==> src/rtl/ras_controller.sv <==
// ras_controller: return-address stack for the fetch stage.
// Pushes PC+4 on calls, predicts the return target on rets, and exports the
// pre-update tos/cnt as a checkpoint so a mispredict can restore the stack.
// Optional feature macro: RAS_REPAIR_TOP_EN (adds ckpt_top/recover_top so a
// recovery also rewrites the checkpointed top entry).
module ras_controller #(
  parameter int DEPTH = 8,
  parameter int PTR_W = $clog2(DEPTH)
) (
  input  logic             clock,
  input  logic             reset,
  input  logic             fetch_valid,
  input  logic             is_call,
  input  logic             is_ret,
  input  logic [63:0]      fetch_pc,
  output logic             ret_pred_valid,
  output logic [63:0]      ret_pred_addr,
  output logic [PTR_W-1:0] ckpt_tos,
  output logic [PTR_W:0]   ckpt_cnt,
  input  logic             recover_en,
  input  logic [PTR_W-1:0] recover_tos,
  input  logic [PTR_W:0]   recover_cnt,
`ifdef RAS_REPAIR_TOP_EN
  output logic [63:0]      ckpt_top,
  input  logic [63:0]      recover_top,
`endif
  output logic             empty,
  output logic             full
);

  localparam logic [PTR_W-1:0] TOS_ONE   = PTR_W'(1);
  localparam logic [PTR_W:0]   CNT_ONE   = (PTR_W + 1)'(1);
  localparam logic [PTR_W:0]   CNT_ZERO  = '0;
  localparam logic [PTR_W:0]   CNT_DEPTH = (PTR_W + 1)'(DEPTH);

  logic [63:0]      stack [DEPTH];
  logic [PTR_W-1:0] tos;
  logic [PTR_W:0]   cnt;

  logic [63:0]      push_addr;
  logic [PTR_W-1:0] tos_inc;
  logic [PTR_W-1:0] tos_dec;
  logic             has_entries;

  assign push_addr   = fetch_pc + 64'd4;
  assign tos_inc     = tos + TOS_ONE;
  assign tos_dec     = tos - TOS_ONE;
  assign has_entries = (cnt != CNT_ZERO);

  // Zero-latency return prediction from the current top entry.
  always_comb begin
    ret_pred_valid = fetch_valid & is_ret & has_entries;
    ret_pred_addr  = ret_pred_valid ? stack[tos] : 64'd0;
  end

  assign ckpt_tos = tos;
  assign ckpt_cnt = cnt;
  assign empty    = (cnt == CNT_ZERO);
  assign full     = (cnt == CNT_DEPTH);

`ifdef RAS_REPAIR_TOP_EN
  assign ckpt_top = stack[tos];
`endif

  // Stack state update: reset, then recovery (squashes the fetch), then call/ret.
  always_ff @(posedge clock) begin
    if (reset) begin
      for (int i = 0; i < DEPTH; i++) begin
        stack[i] <= 64'd0;
      end
      tos <= '0;
      cnt <= '0;
    end else if (recover_en) begin
      tos <= recover_tos;
      cnt <= recover_cnt;
`ifdef RAS_REPAIR_TOP_EN
      if (recover_cnt != CNT_ZERO) begin
        stack[recover_tos] <= recover_top;
      end
`endif
    end else if (fetch_valid) begin
      case ({is_call, is_ret})
        2'b10: begin
          // A push at full wraps over the oldest entry and cnt saturates.
          tos          <= tos_inc;
          stack[tos_inc] <= push_addr;
          if (cnt != CNT_DEPTH) begin
            cnt <= cnt + CNT_ONE;
          end
        end
        2'b01: begin
          if (has_entries) begin
            tos <= tos_dec;
            cnt <= cnt - CNT_ONE;
          end
        end
        2'b11: begin
          // Coroutine call: pop-then-push collapses to replacing the top.
          stack[tos] <= push_addr;
          if (!has_entries) begin
            cnt <= CNT_ONE;
          end
        end
        default: begin
        end
      endcase
    end
  end

endmodule
==> config.mk <==
export PLATFORM = asap7
export DESIGN_NAME = ras_controller
export DESIGN_NICKNAME = d
export VERILOG_FILES = /design/src/rtl/ras_controller.sv
export SDC_FILE = /design/constraint.sdc
export NUM_CORES = 1
export LEC_CHECK = 0
export BUFFER_PORTS_ARGS = -buffer_cell BUFx2_ASAP7_75t_R
export CAP_MARGIN = 5
export CELL_PAD_IN_SITES_DETAIL_PLACEMENT = 2
export CELL_PAD_IN_SITES_GLOBAL_PLACEMENT = 2
export CORE_ASPECT_RATIO = 0.75
export CORE_MARGIN = 1
export CORE_UTILIZATION = 44
export CORNER = TC
export DETAILED_ROUTE_END_ITERATION = 16
export PLACE_DENSITY = 0.83
export SLEW_MARGIN = 20
export SYNTH_ARGS = -nofsm -noshare
export SYNTH_HDL_FRONTEND = slang
export SYNTH_SLANG_ARGS = --single-unit
==> constraint.sdc <==
# times in ps, capacitances in fF
create_clock -name clock -period 820 [get_ports clock]
set_clock_uncertainty 20 [all_clocks]
set_input_delay 41 -clock clock [delete_from_list [all_inputs] [get_ports clock]]
set_output_delay 41 -clock clock [all_outputs]
set_load 2 [all_outputs]
==> impl_metrics.py, run 1 <==
metrics = {
    "detailed_routing": {
        "drc": 0,
        "via_per_inst": 8.798,
        "antenna_left": 0,
        "m4RoutedLength_um": 954,
        "wl_m2_mm": 4.660,
        "wl_per_cell_um": 3.381,
        "vias": 30820,
        "drtIter0Drc": 727,
        "wl_m3_mm": 6.020,
        "drt-total-wl_mm": 11.85,
        "firstDrtPassIters": 4,
    },
    "run_status": {
        "status": "completed",
    },
    "cts": {
        "clkTransAtPathRegs_ps": 18,
        "clkLatencyLatePin_ps": 101,
        "cts_buffers": 29,
        "cts.sinks": 522,
        "postCtsSetupBuffers": 0,
        "clockBufferDepth": 3,
        "cts_tree": "done",
        "root_buffer": "BUFx8",
        "htreeDepth": 1,
    },
    "sta": {
        "setup_slack_ps": 196.5,
        "min_period_over_period": 0.7603,
        "worstMarginPinSlew_ps": 258.7,
        "maxSlewViolCount": 0,
        "fmax_ghz": 1.604,
        "slew_headroom": 0.1917,
        "setup_viol": 0,
        "setup_tns_ps": 0,
        "hold_violations": 0,
        "rsz0062_at_grt": "false",
        "finalWorstPathRequiredPeriod_ps": 623.5,
    },
    "critical_path": {
        "cp-end-kind": "output pin",
        "crit_type": "register to output pin",
        "cp.arrival_ps": 562,
        "rrSetupSlack_ps": 309,
        "crit_fanout": 100,
        "reg2reg_depth": 7,
        "critPathLaunchType": "register",
        "r2r-end": "stack[6][48]",
        "r2r-start": "ckpt_tos[1]",
        "critPathRequiredTime_ps": 759,
        "endpoint": "ret_pred_addr[20]",
    },
    "grt": {
        "grt_overflow": 0,
        "grt_pass1_wl_mm": 17.34,
        "grt_max_degree": 156,
        "grtUsageTotal": 0.1371,
        "grt_pass1_vias": 28970,
    },
    "pwr": {
        "peakVddDrop_v": 0.001677,
        "power_w": 0.001559,
        "p_leak_nw": 416.4,
        "power_density_nw_per_um2": 3725,
    },
    "yosys": {
        "synth_cell_types": 28,
        "seq_area_frac_synth": 0.3910,
        "ys_warn_count": 1,
        "synth_area_per_cell_um2": 0.1244,
        "async_flop_share": 0,
        "synth_top_flop_cell": "DFFHQNx1",
        "ys_ff_latch": 522,
        "syn-num-nets": 3207,
        "postSynthCellCount": 3129,
        "netlist_area_um2": 389.3,
    },
    "die": {
        "dieArea_um2": 1009,
        "die_width_um": 36.35,
        "fp.dieH_um": 27.76,
        "rows": 95,
        "start_util": 0.4427,
        "io_pins": 151,
        "core_area_um2": 879.5,
    },
    "placement": {
        "post-place-ws_ps": 322.5,
        "place_congestion": 0.5548,
        "hpwl_mm": 6.516,
        "io_buffers": 150,
    },
    "finish": {
        "n_antenna_cell": 0,
        "layout.nets": 3325,
        "area_delta_synth_final_pct": 7.475,
        "layout-drive-gt1-share": 0.2708,
    },
    "flow_run": {
        "maxCapViolCount": 0,
    },
    "worst_hold_path": {
        "hp-class": "input port to register",
    },
}
[kinds of logic after synthesis]
logic type | count (synthesis) | share of synthesized area
and+or+nand+nor | 1002 | 0.2303
AOI/OAI and AO/OA | 915 | 0.2594
buffers and inverters | 622 | 0.09126
DFF | 522 | 0.3910
xor gates and xnor gates | 67 | 0.02760
adders and majority gates | 1 | 0.0005243
[cells in the final DEF, fill, tap and decap left out, types with 2 or more instances in the layout]
cell type / synthesis / routed
BUFx2: 276 / 326
AOI21x1: 2 / 2
BUFx6f: 1 / 16
BUFx10: 0 / 8
NAND2x1: 257 / 257
AND4x1: 50 / 50
INVx1: 341 / 338
AND2x2: 21 / 21
BUFx8: 0 / 4
OAI21x1: 390 / 390
BUFx3: 4 / 21
DFFHQNx1: 522 / 519
AO21x1: 152 / 152
OR4x1: 3 / 3
AND5x1: 12 / 12
DFFHQNx3: 0 / 2
INVx3: 0 / 4
OR3x1: 540 / 540
OA211x2: 261 / 261
OR2x2: 2 / 2
XNOR2x2: 49 / 49
OA21x2: 105 / 105
AND5x2: 4 / 4
BUFx4f: 0 / 3
AND3x1: 91 / 91
AO221x1: 2 / 2
BUFx16f: 0 / 30
INVx2: 0 / 2
NOR2x1: 21 / 21
XOR2x2: 18 / 18
BUFx24: 0 / 4
[where the power goes]
| part | total (W) | internal [W] | switching, W | leakage, nW |
|---|---|---|---|---|
| combinational | 0.000214 | 0.0000904 | 0.000123 | 284 |
| clock | 0.000566 | 0.000293 | 0.000273 | 18.1 |
| sequential | 0.000779 | 0.000768 | 0.0000111 | 115 |
[cell usage after synthesis, drive strengths merged, types with 2 or more instances]
library cell / instances / area share
OR3: 540 / 0.12
DFFHQN: 522 / 0.39
OAI21: 390 / 0.12
INV: 341 / 0.038
BUF: 281 / 0.053
OA211: 261 / 0.078
NAND2: 257 / 0.058
AO21: 152 / 0.034
OA21: 105 / 0.028
AND3: 91 / 0.020
AND4: 50 / 0.013
XNOR2: 49 / 0.020
AND2: 21 / 0.0047
NOR2: 21 / 0.0047
XOR2: 18 / 0.0074
AND5: 16 / 0.0066
OR4: 3 / 0.00079
AO221: 2 / 0.00075
AOI21: 2 / 0.00060
OR2: 2 / 0.00045
[state kept, by name, summed over array words and instances, names as in the netlist, named ones only]
register,count
ckpt_tos,3
stack,512
ckpt_cnt,4
[per-layer routing]
layer | global-route usage | share of wire | vias up
M7 | 0 | 0 | -
M6 | 0 | 0 | 0
M5 | 0.01453 | 0.018 | 0
M4 | 0.02178 | 0.081 | 186
M3 | 0.2991 | 0.51 | 1650
M2 | 0.3253 | 0.39 | 18000
M1 | - | - | 10990
[metrics by stage]
| stage | area, um2 | hold WS (ps) | instances | utilization |
|---|---|---|---|---|
| 2_1_floorplan | 389.3 | 27.97 | 3129 | - |
| 3_3_place_gp | 390.6 | 42.50 | 3270 | 0.4441 |
| 3_5_place_dp | 390.6 | 42.96 | 3270 | 0.4441 |
| 4_1_cts | 415.3 | 0.2462 | 3492 | 0.4721 |
| 5_1_grt | 418.4 | 1.131 | 3503 | 0.4758 |
| 6_report | 418.4 | 5.652 | 3503 | 0.4758 |
[critical path: stages (launching register included)]
cell and delay (ps):
DFFHQNx3 126, INVx3 57, BUFx6f 52, OA211x2 83, OR3x1 30, AND3x1 22
BUFx2 25
[layout make-up]
type / instances / area, um2
clock buffer: 44 / 11.37
clock inverter: 5 / 0.6561
fill: 5590 / 461.1
inverter: 341 / 14.97
multi-input combinational: 1985 / 201.6
sequential: 522 / 152.3
tap: 238 / 6.940
timing repair buffer: 368 / 30.62
[how the worst min path moves through the flow]
stage / slack [ps] / cells past startpoint / start / endpoint
floorplan: 28 / 2 / recover_cnt[2] / ckpt_cnt[2]
global placement: 43 / 2 / stack[5][42] / stack[5][42]
detailed placement: 43 / 2 / stack[3][3] / stack[3][3]
CTS: 0.2 / 5 / fetch_pc[1] / stack[6][1]
global route: 1 / 5 / fetch_pc[1] / stack[4][1]
finish: 6 / 5 / fetch_pc[1] / stack[6][1]
[what timing repair did]
item	4_1_cts	5_1_grt
endpoints found under the hold margin	522	0
resized for setup	0	0
hold buffers	173	0
Note: power is estimated with default switching activity, not from simulation.
==> run 2: changes to the inputs <==
- CORE_UTILIZATION: 44 -> 41
- PLACE_DENSITY: 0.83 -> 0.78
- clock period: 820 -> 580 ps (I/O delays scaled with it)
==> impl_metrics.py, run 2 (synthesis gave the netlist of run 1 again) <==
metrics = {
    "worst_hold_path": {
        "hp-class": "input port to register",
        "holdPathStages": 5,
        "min_from": "fetch_pc[3]",
    },
    "grt": {
        "grt_max_degree": 165,
        "grt_pass1_wl_mm": 17.54,
        "grt_pass1_vias": 29290,
        "grtUsageTotal": 0.1300,
        "grt_overflow": 0,
    },
    "finish": {
        "largest-register": "stack",
        "largest_reg_flops": 512,
        "layout_common_cells": "540 x OR3x1, 519 x DFFHQNx1, 396 x BUFx2",
        "final_area_um2": 423.6,
        "mostFrequentLayoutCell": "OR3x1",
        "layout-drive-gt1-share": 0.2869,
        "final_cells": 3585,
        "fillCellCount": 5895,
        "n_antenna_cell": 0,
        "layout.nets": 3398,
        "area_delta_synth_final_pct": 8.797,
    },
    "sta": {
        "rsz0062_at_grt": "false",
        "finalWorstPathRequiredPeriod_ps": 562.4,
        "setup_viol": 0,
        "fmax_ghz": 1.778,
        "hold_violations": 0,
        "worstMarginPinSlew_ps": 299.7,
        "slew_headroom": 0.06329,
        "setup_tns_ps": 0,
        "maxSlewViolCount": 0,
        "min_period_over_period": 0.9697,
        "setup_slack_ps": 17.58,
    },
    "placement": {
        "placed_cells": 3288,
        "placed_cell_area_um2": 392.7,
        "hpwl_mm": 6.671,
        "post-place-ws_ps": 147.3,
        "place_congestion": 0.5611,
        "io_buffers": 150,
    },
    "pwr": {
        "peakVddDrop_v": 0.002444,
        "p_leak_nw": 421.5,
        "power_density_nw_per_um2": 5221,
    },
    "cts": {
        "clockBufferDepth": 3,
        "clkLatencyLatePin_ps": 106,
        "root_buffer": "BUFx8",
        "clkTransAtPathRegs_ps": 20,
        "htreeDepth": 1,
        "cts.sinks": 522,
        "cts_buffers": 29,
        "cts_tree": "done",
    },
    "critical_path": {
        "cp.arrival_ps": 513,
        "rrSetupSlack_ps": 142,
        "r2r-end": "stack[2][47]",
        "critPathLaunchType": "register",
        "crit_fanout": 164,
        "cp-end-kind": "output pin",
        "critPathRequiredTime_ps": 531,
        "crit_type": "register to output pin",
        "reg2reg_depth": 6,
        "endpoint": "ret_pred_addr[21]",
        "r2r-start": "ckpt_tos[1]",
    },
    "detailed_routing": {
        "vias": 31440,
        "via_per_inst": 8.769,
        "drt-total-wl_mm": 12.11,
        "antenna_left": 0,
        "drtIter0Drc": 856,
        "firstDrtPassIters": 4,
        "drc": 0,
        "wl_per_cell_um": 3.379,
    },
    "die": {
        "core_area_um2": 940.2,
        "die_width_um": 37.58,
        "rows": 98,
        "io_pins": 151,
        "start_util": 0.4141,
        "dieArea_um2": 1078,
        "fp.dieH_um": 28.69,
    },
    "run_status": {
        "status": "completed",
    },
    "flow_run": {
        "maxCapViolCount": 0,
    },
}
run 2: changes by cell type in the layout (fill, tap and decap cells not counted):
cell | before | now
BUFx10 | 8 | 5
BUFx16f | 30 | 27
BUFx2 | 326 | 396
BUFx24 | 4 | 6
BUFx3 | 21 | 23
BUFx6f | 16 | 17
CKINVDCx5p33 | 1 | 0
INVx3 | 4 | 8
INVx5 | 0 | 1
INVx6 | 1 | 2
run 2: worst max-delay path, cell delays in order, from the launching register on:
cell	delay [ps]
DFFHQNx3	76
BUFx10	45
OA211x2	103
OR3x1	31
OA211x2	39
BUFx2	26
run 2: routing by layer:
layer / share of wire / vias up / routed length (um) / track usage
M1: - / 11130 / - / -
M7: 0 / - / 0 / 0
M3: 0.50 / 1667 / 6042 / 0.2748
M2: 0.40 / 18420 / 4855 / 0.3171
M6: 0 / 0 / 0 / 0
M4: 0.078 / 224 / 943 / 0.01853
M5: 0.022 / 0 / 271 / 0.01830
run 2: what timing repair did:
item / CTS / global route
setup buffers: 0 / 1
hold endpoints to repair: 522 / 7
setup endpoints to repair: 0 / 11
hold buffers: 239 / 4
resized for setup: 0 / 0
run 2: final cells by class:
| class | count | area, um2 | share of cell area |
|---|---|---|---|
| sequential | 522 | 152.3 | 0.3595 |
| inverter | 341 | 14.97 | 0.03535 |
| clock inverter | 10 | 0.8456 | 0.001996 |
| clock buffer | 40 | 11.02 | 0.02602 |
| timing repair buffer | 441 | 35.69 | 0.08426 |
| tap | 246 | 7.173 | 0.01693 |
| multi-input combinational | 1985 | 201.6 | 0.4759 |
run 2: how the worst min path moves through the flow:
stage | to
finish | stack[2][5]
floorplan | ckpt_cnt[2]
detailed placement | ckpt_cnt[2]
CTS | stack[7][36]
global route | stack[2][9]
global placement | ckpt_cnt[2]
run 2: through the flow:
| step | utilization | total power, W | hold WS [ps] |
|---|---|---|---|
| 2_1_floorplan | - | 0.001355 | 15.97 |
| 3_3_place_gp | 0.4177 | 0.001409 | 33.93 |
| 3_5_place_dp | 0.4177 | 0.001413 | 35.42 |
| 4_1_cts | 0.4488 | 0.002210 | 0.02173 |
| 5_1_grt | 0.4505 | 0.002256 | 0.2064 |
| 6_report | 0.4505 | 0.002212 | 4.586 |
run 2: power by group:
group          leakage, nW  switching, W  total [W]  internal, W
Sequential             115     0.0000113    0.00110      0.00108
Clock                 18.1      0.000389   0.000797     0.000408
Combinational          289      0.000183   0.000318     0.000135
==> run 3: changes to the inputs <==
- REMOVE_ABC_BUFFERS: unset -> 1
==> impl_metrics.py, run 3 (synthesis gave the netlist of run 1 again) <==
metrics = {
    "finish": {
        "layout.nets": 3426,
        "final_area_um2": 427.6,
        "fillCellCount": 5948,
        "n_antenna_cell": 0,
        "final_cells": 3615,
        "largest-register": "stack",
        "mostFrequentLayoutCell": "OR3x1",
        "largest_reg_flops": 512,
        "area_delta_synth_final_pct": 9.819,
        "layout-drive-gt1-share": 0.2933,
        "layout_common_cells": "540 x OR3x1, 519 x DFFHQNx1, 406 x BUFx2",
    },
    "pwr": {
        "power_density_nw_per_um2": 5313,
        "p_leak_nw": 428.7,
        "peakVddDrop_v": 0.002609,
    },
    "sta": {
        "min_period_over_period": 0.9466,
        "hold_violations": 0,
        "finalWorstPathRequiredPeriod_ps": 549.0,
        "whs_ps": 5.902,
        "worstMarginPinSlew_ps": 301.3,
        "maxSlewViolCount": 0,
        "setup_tns_ps": 0,
        "fmax_ghz": 1.821,
        "rsz0062_at_grt": "false",
        "slew_headroom": 0.05846,
        "setup_viol": 0,
    },
    "die": {
        "io_pins": 151,
        "rows": 98,
        "fp.dieH_um": 28.69,
        "start_util": 0.4141,
        "die_width_um": 37.58,
        "dieArea_um2": 1078,
        "core_area_um2": 940.2,
    },
    "critical_path": {
        "slowest_stage": "OA211x2",
        "r2r-start": "ckpt_tos[1]",
        "crit_fanout": 86,
        "cp.buffers_inverters": 2,
        "critPathLaunchType": "register",
        "cp-end-kind": "output pin",
        "critPathRequiredTime_ps": 531,
        "crit_family": "compound AO/OA/AOI/OAI gates",
        "cp.arrival_ps": 500,
        "rrSetupSlack_ps": 125,
        "crit_type": "register to output pin",
        "cp_slowest_stage_delay_ps": 99,
        "reg2reg_depth": 7,
        "r2r-end": "stack[6][61]",
        "crit_chain": "BUFx3, OA211x2, OR3x1, AND3x1, BUFx2",
    },
    "worst_hold_path": {
        "holdPathStages": 6,
        "holdPathEnd": "stack[6][28]",
        "hp-class": "input port to register",
        "min_from": "fetch_pc[28]",
    },
    "cts": {
        "root_buffer": "BUFx8",
        "cts_tree": "done",
        "clkTransAtPathRegs_ps": 19,
        "htreeDepth": 1,
        "cts_resized": 0,
        "cts.sinks": 522,
        "cts_buffers": 29,
        "clockBufferDepth": 3,
        "clkLatencyLatePin_ps": 104,
    },
    "placement": {
        "io_buffers": 150,
        "placed_cells": 3303,
        "placed_cell_area_um2": 394.0,
        "hpwl_mm": 7.043,
        "place_congestion": 0.5528,
    },
    "flow_run": {
        "maxCapViolCount": 0,
    },
    "detailed_routing": {
        "m4RoutedLength_mm": 1.086,
        "wl_m2_mm": 5.016,
        "firstDrtPassIters": 4,
        "via_per_inst": 8.705,
        "antenna_left": 0,
        "wl_per_cell_um": 3.391,
        "drtIter0Drc": 739,
        "vias": 31470,
        "drc": 0,
        "wl_m3_mm": 5.943,
        "drt-total-wl_mm": 12.26,
    },
    "grt": {
        "grtUsageTotal": 0.1325,
        "grt_overflow": 0,
        "grt_pass1_vias": 29550,
        "grt_pass1_wl_mm": 17.85,
        "grt_max_degree": 187,
    },
    "run_status": {
        "status": "completed",
    },
}
-- run 3: cell count changes in the layout (fill, tap and decap cells not counted), moves of 5 or more --
cell and change:
BUFx10 +9, INVx3 -5, BUFx3 +15, BUFx2 +10
-- run 3: what timing repair did --
action | in CTS | in global routing
endpoints found under the hold margin | 522 | 1
hold buffers | 253 | 1
setup buffers | 0 | 0
-- run 3: area by class of cell --
type                       instances  area, um2  share of cell area
multi-input combinational       1985      201.6              0.4715
sequential                       522      152.3              0.3562
timing repair buffer             469      38.39             0.08978
inverter                         341      14.97             0.03502
clock buffer                      46      12.55             0.02936
tap                              246      7.173             0.01678
clock inverter                     6     0.5978            0.001398
-- run 3: report_power, final --
part | internal (W) | switching [W]
registers | 0.00108 | 0.0000125
logic | 0.000134 | 0.000181
clock network | 0.000463 | 0.000396
total | 0.00168 | 0.000590
-- run 3: how the worst max path moves through the flow --
stage / end / depth (start not counted)
floorplan: ret_pred_addr[0] / 4
global placement: stack[3][27] / 7
detailed placement: stack[3][23] / 7
CTS: ret_pred_addr[0] / 6
global route: ret_pred_addr[32] / 5
finish: ret_pred_addr[32] / 5
-- run 3: metrics by stage --
step | power, W | util | setup WS (ps)
after global routing | 0.002316 | 0.4548 | 17.68
after detailed placement | 0.001413 | 0.4191 | 135.4
final | 0.002272 | 0.4548 | 30.97
after global placement | 0.001409 | 0.4191 | 149.6
after floorplan | 0.001455 | - | -1560
after CTS | 0.002269 | 0.4527 | 50.24
-- run 3: worst min-delay path, stage by stage --
cell,delay (ps)
BUFx2,14
BUFx2,19
BUFx2,22
BUFx2,20
XNOR2x2,29
OAI21x1,11
-- run 3: layer usage --
metal | GRT usage | share of wire | vias to the layer above
M2 | 0.3303 | 0.41 | 18460
M4 | 0.02610 | 0.089 | 178
M1 | - | - | 11190
M6 | 0 | 0 | 0
M7 | 0 | 0 | -
M5 | 0.01394 | 0.017 | 0
M3 | 0.2725 | 0.48 | 1644
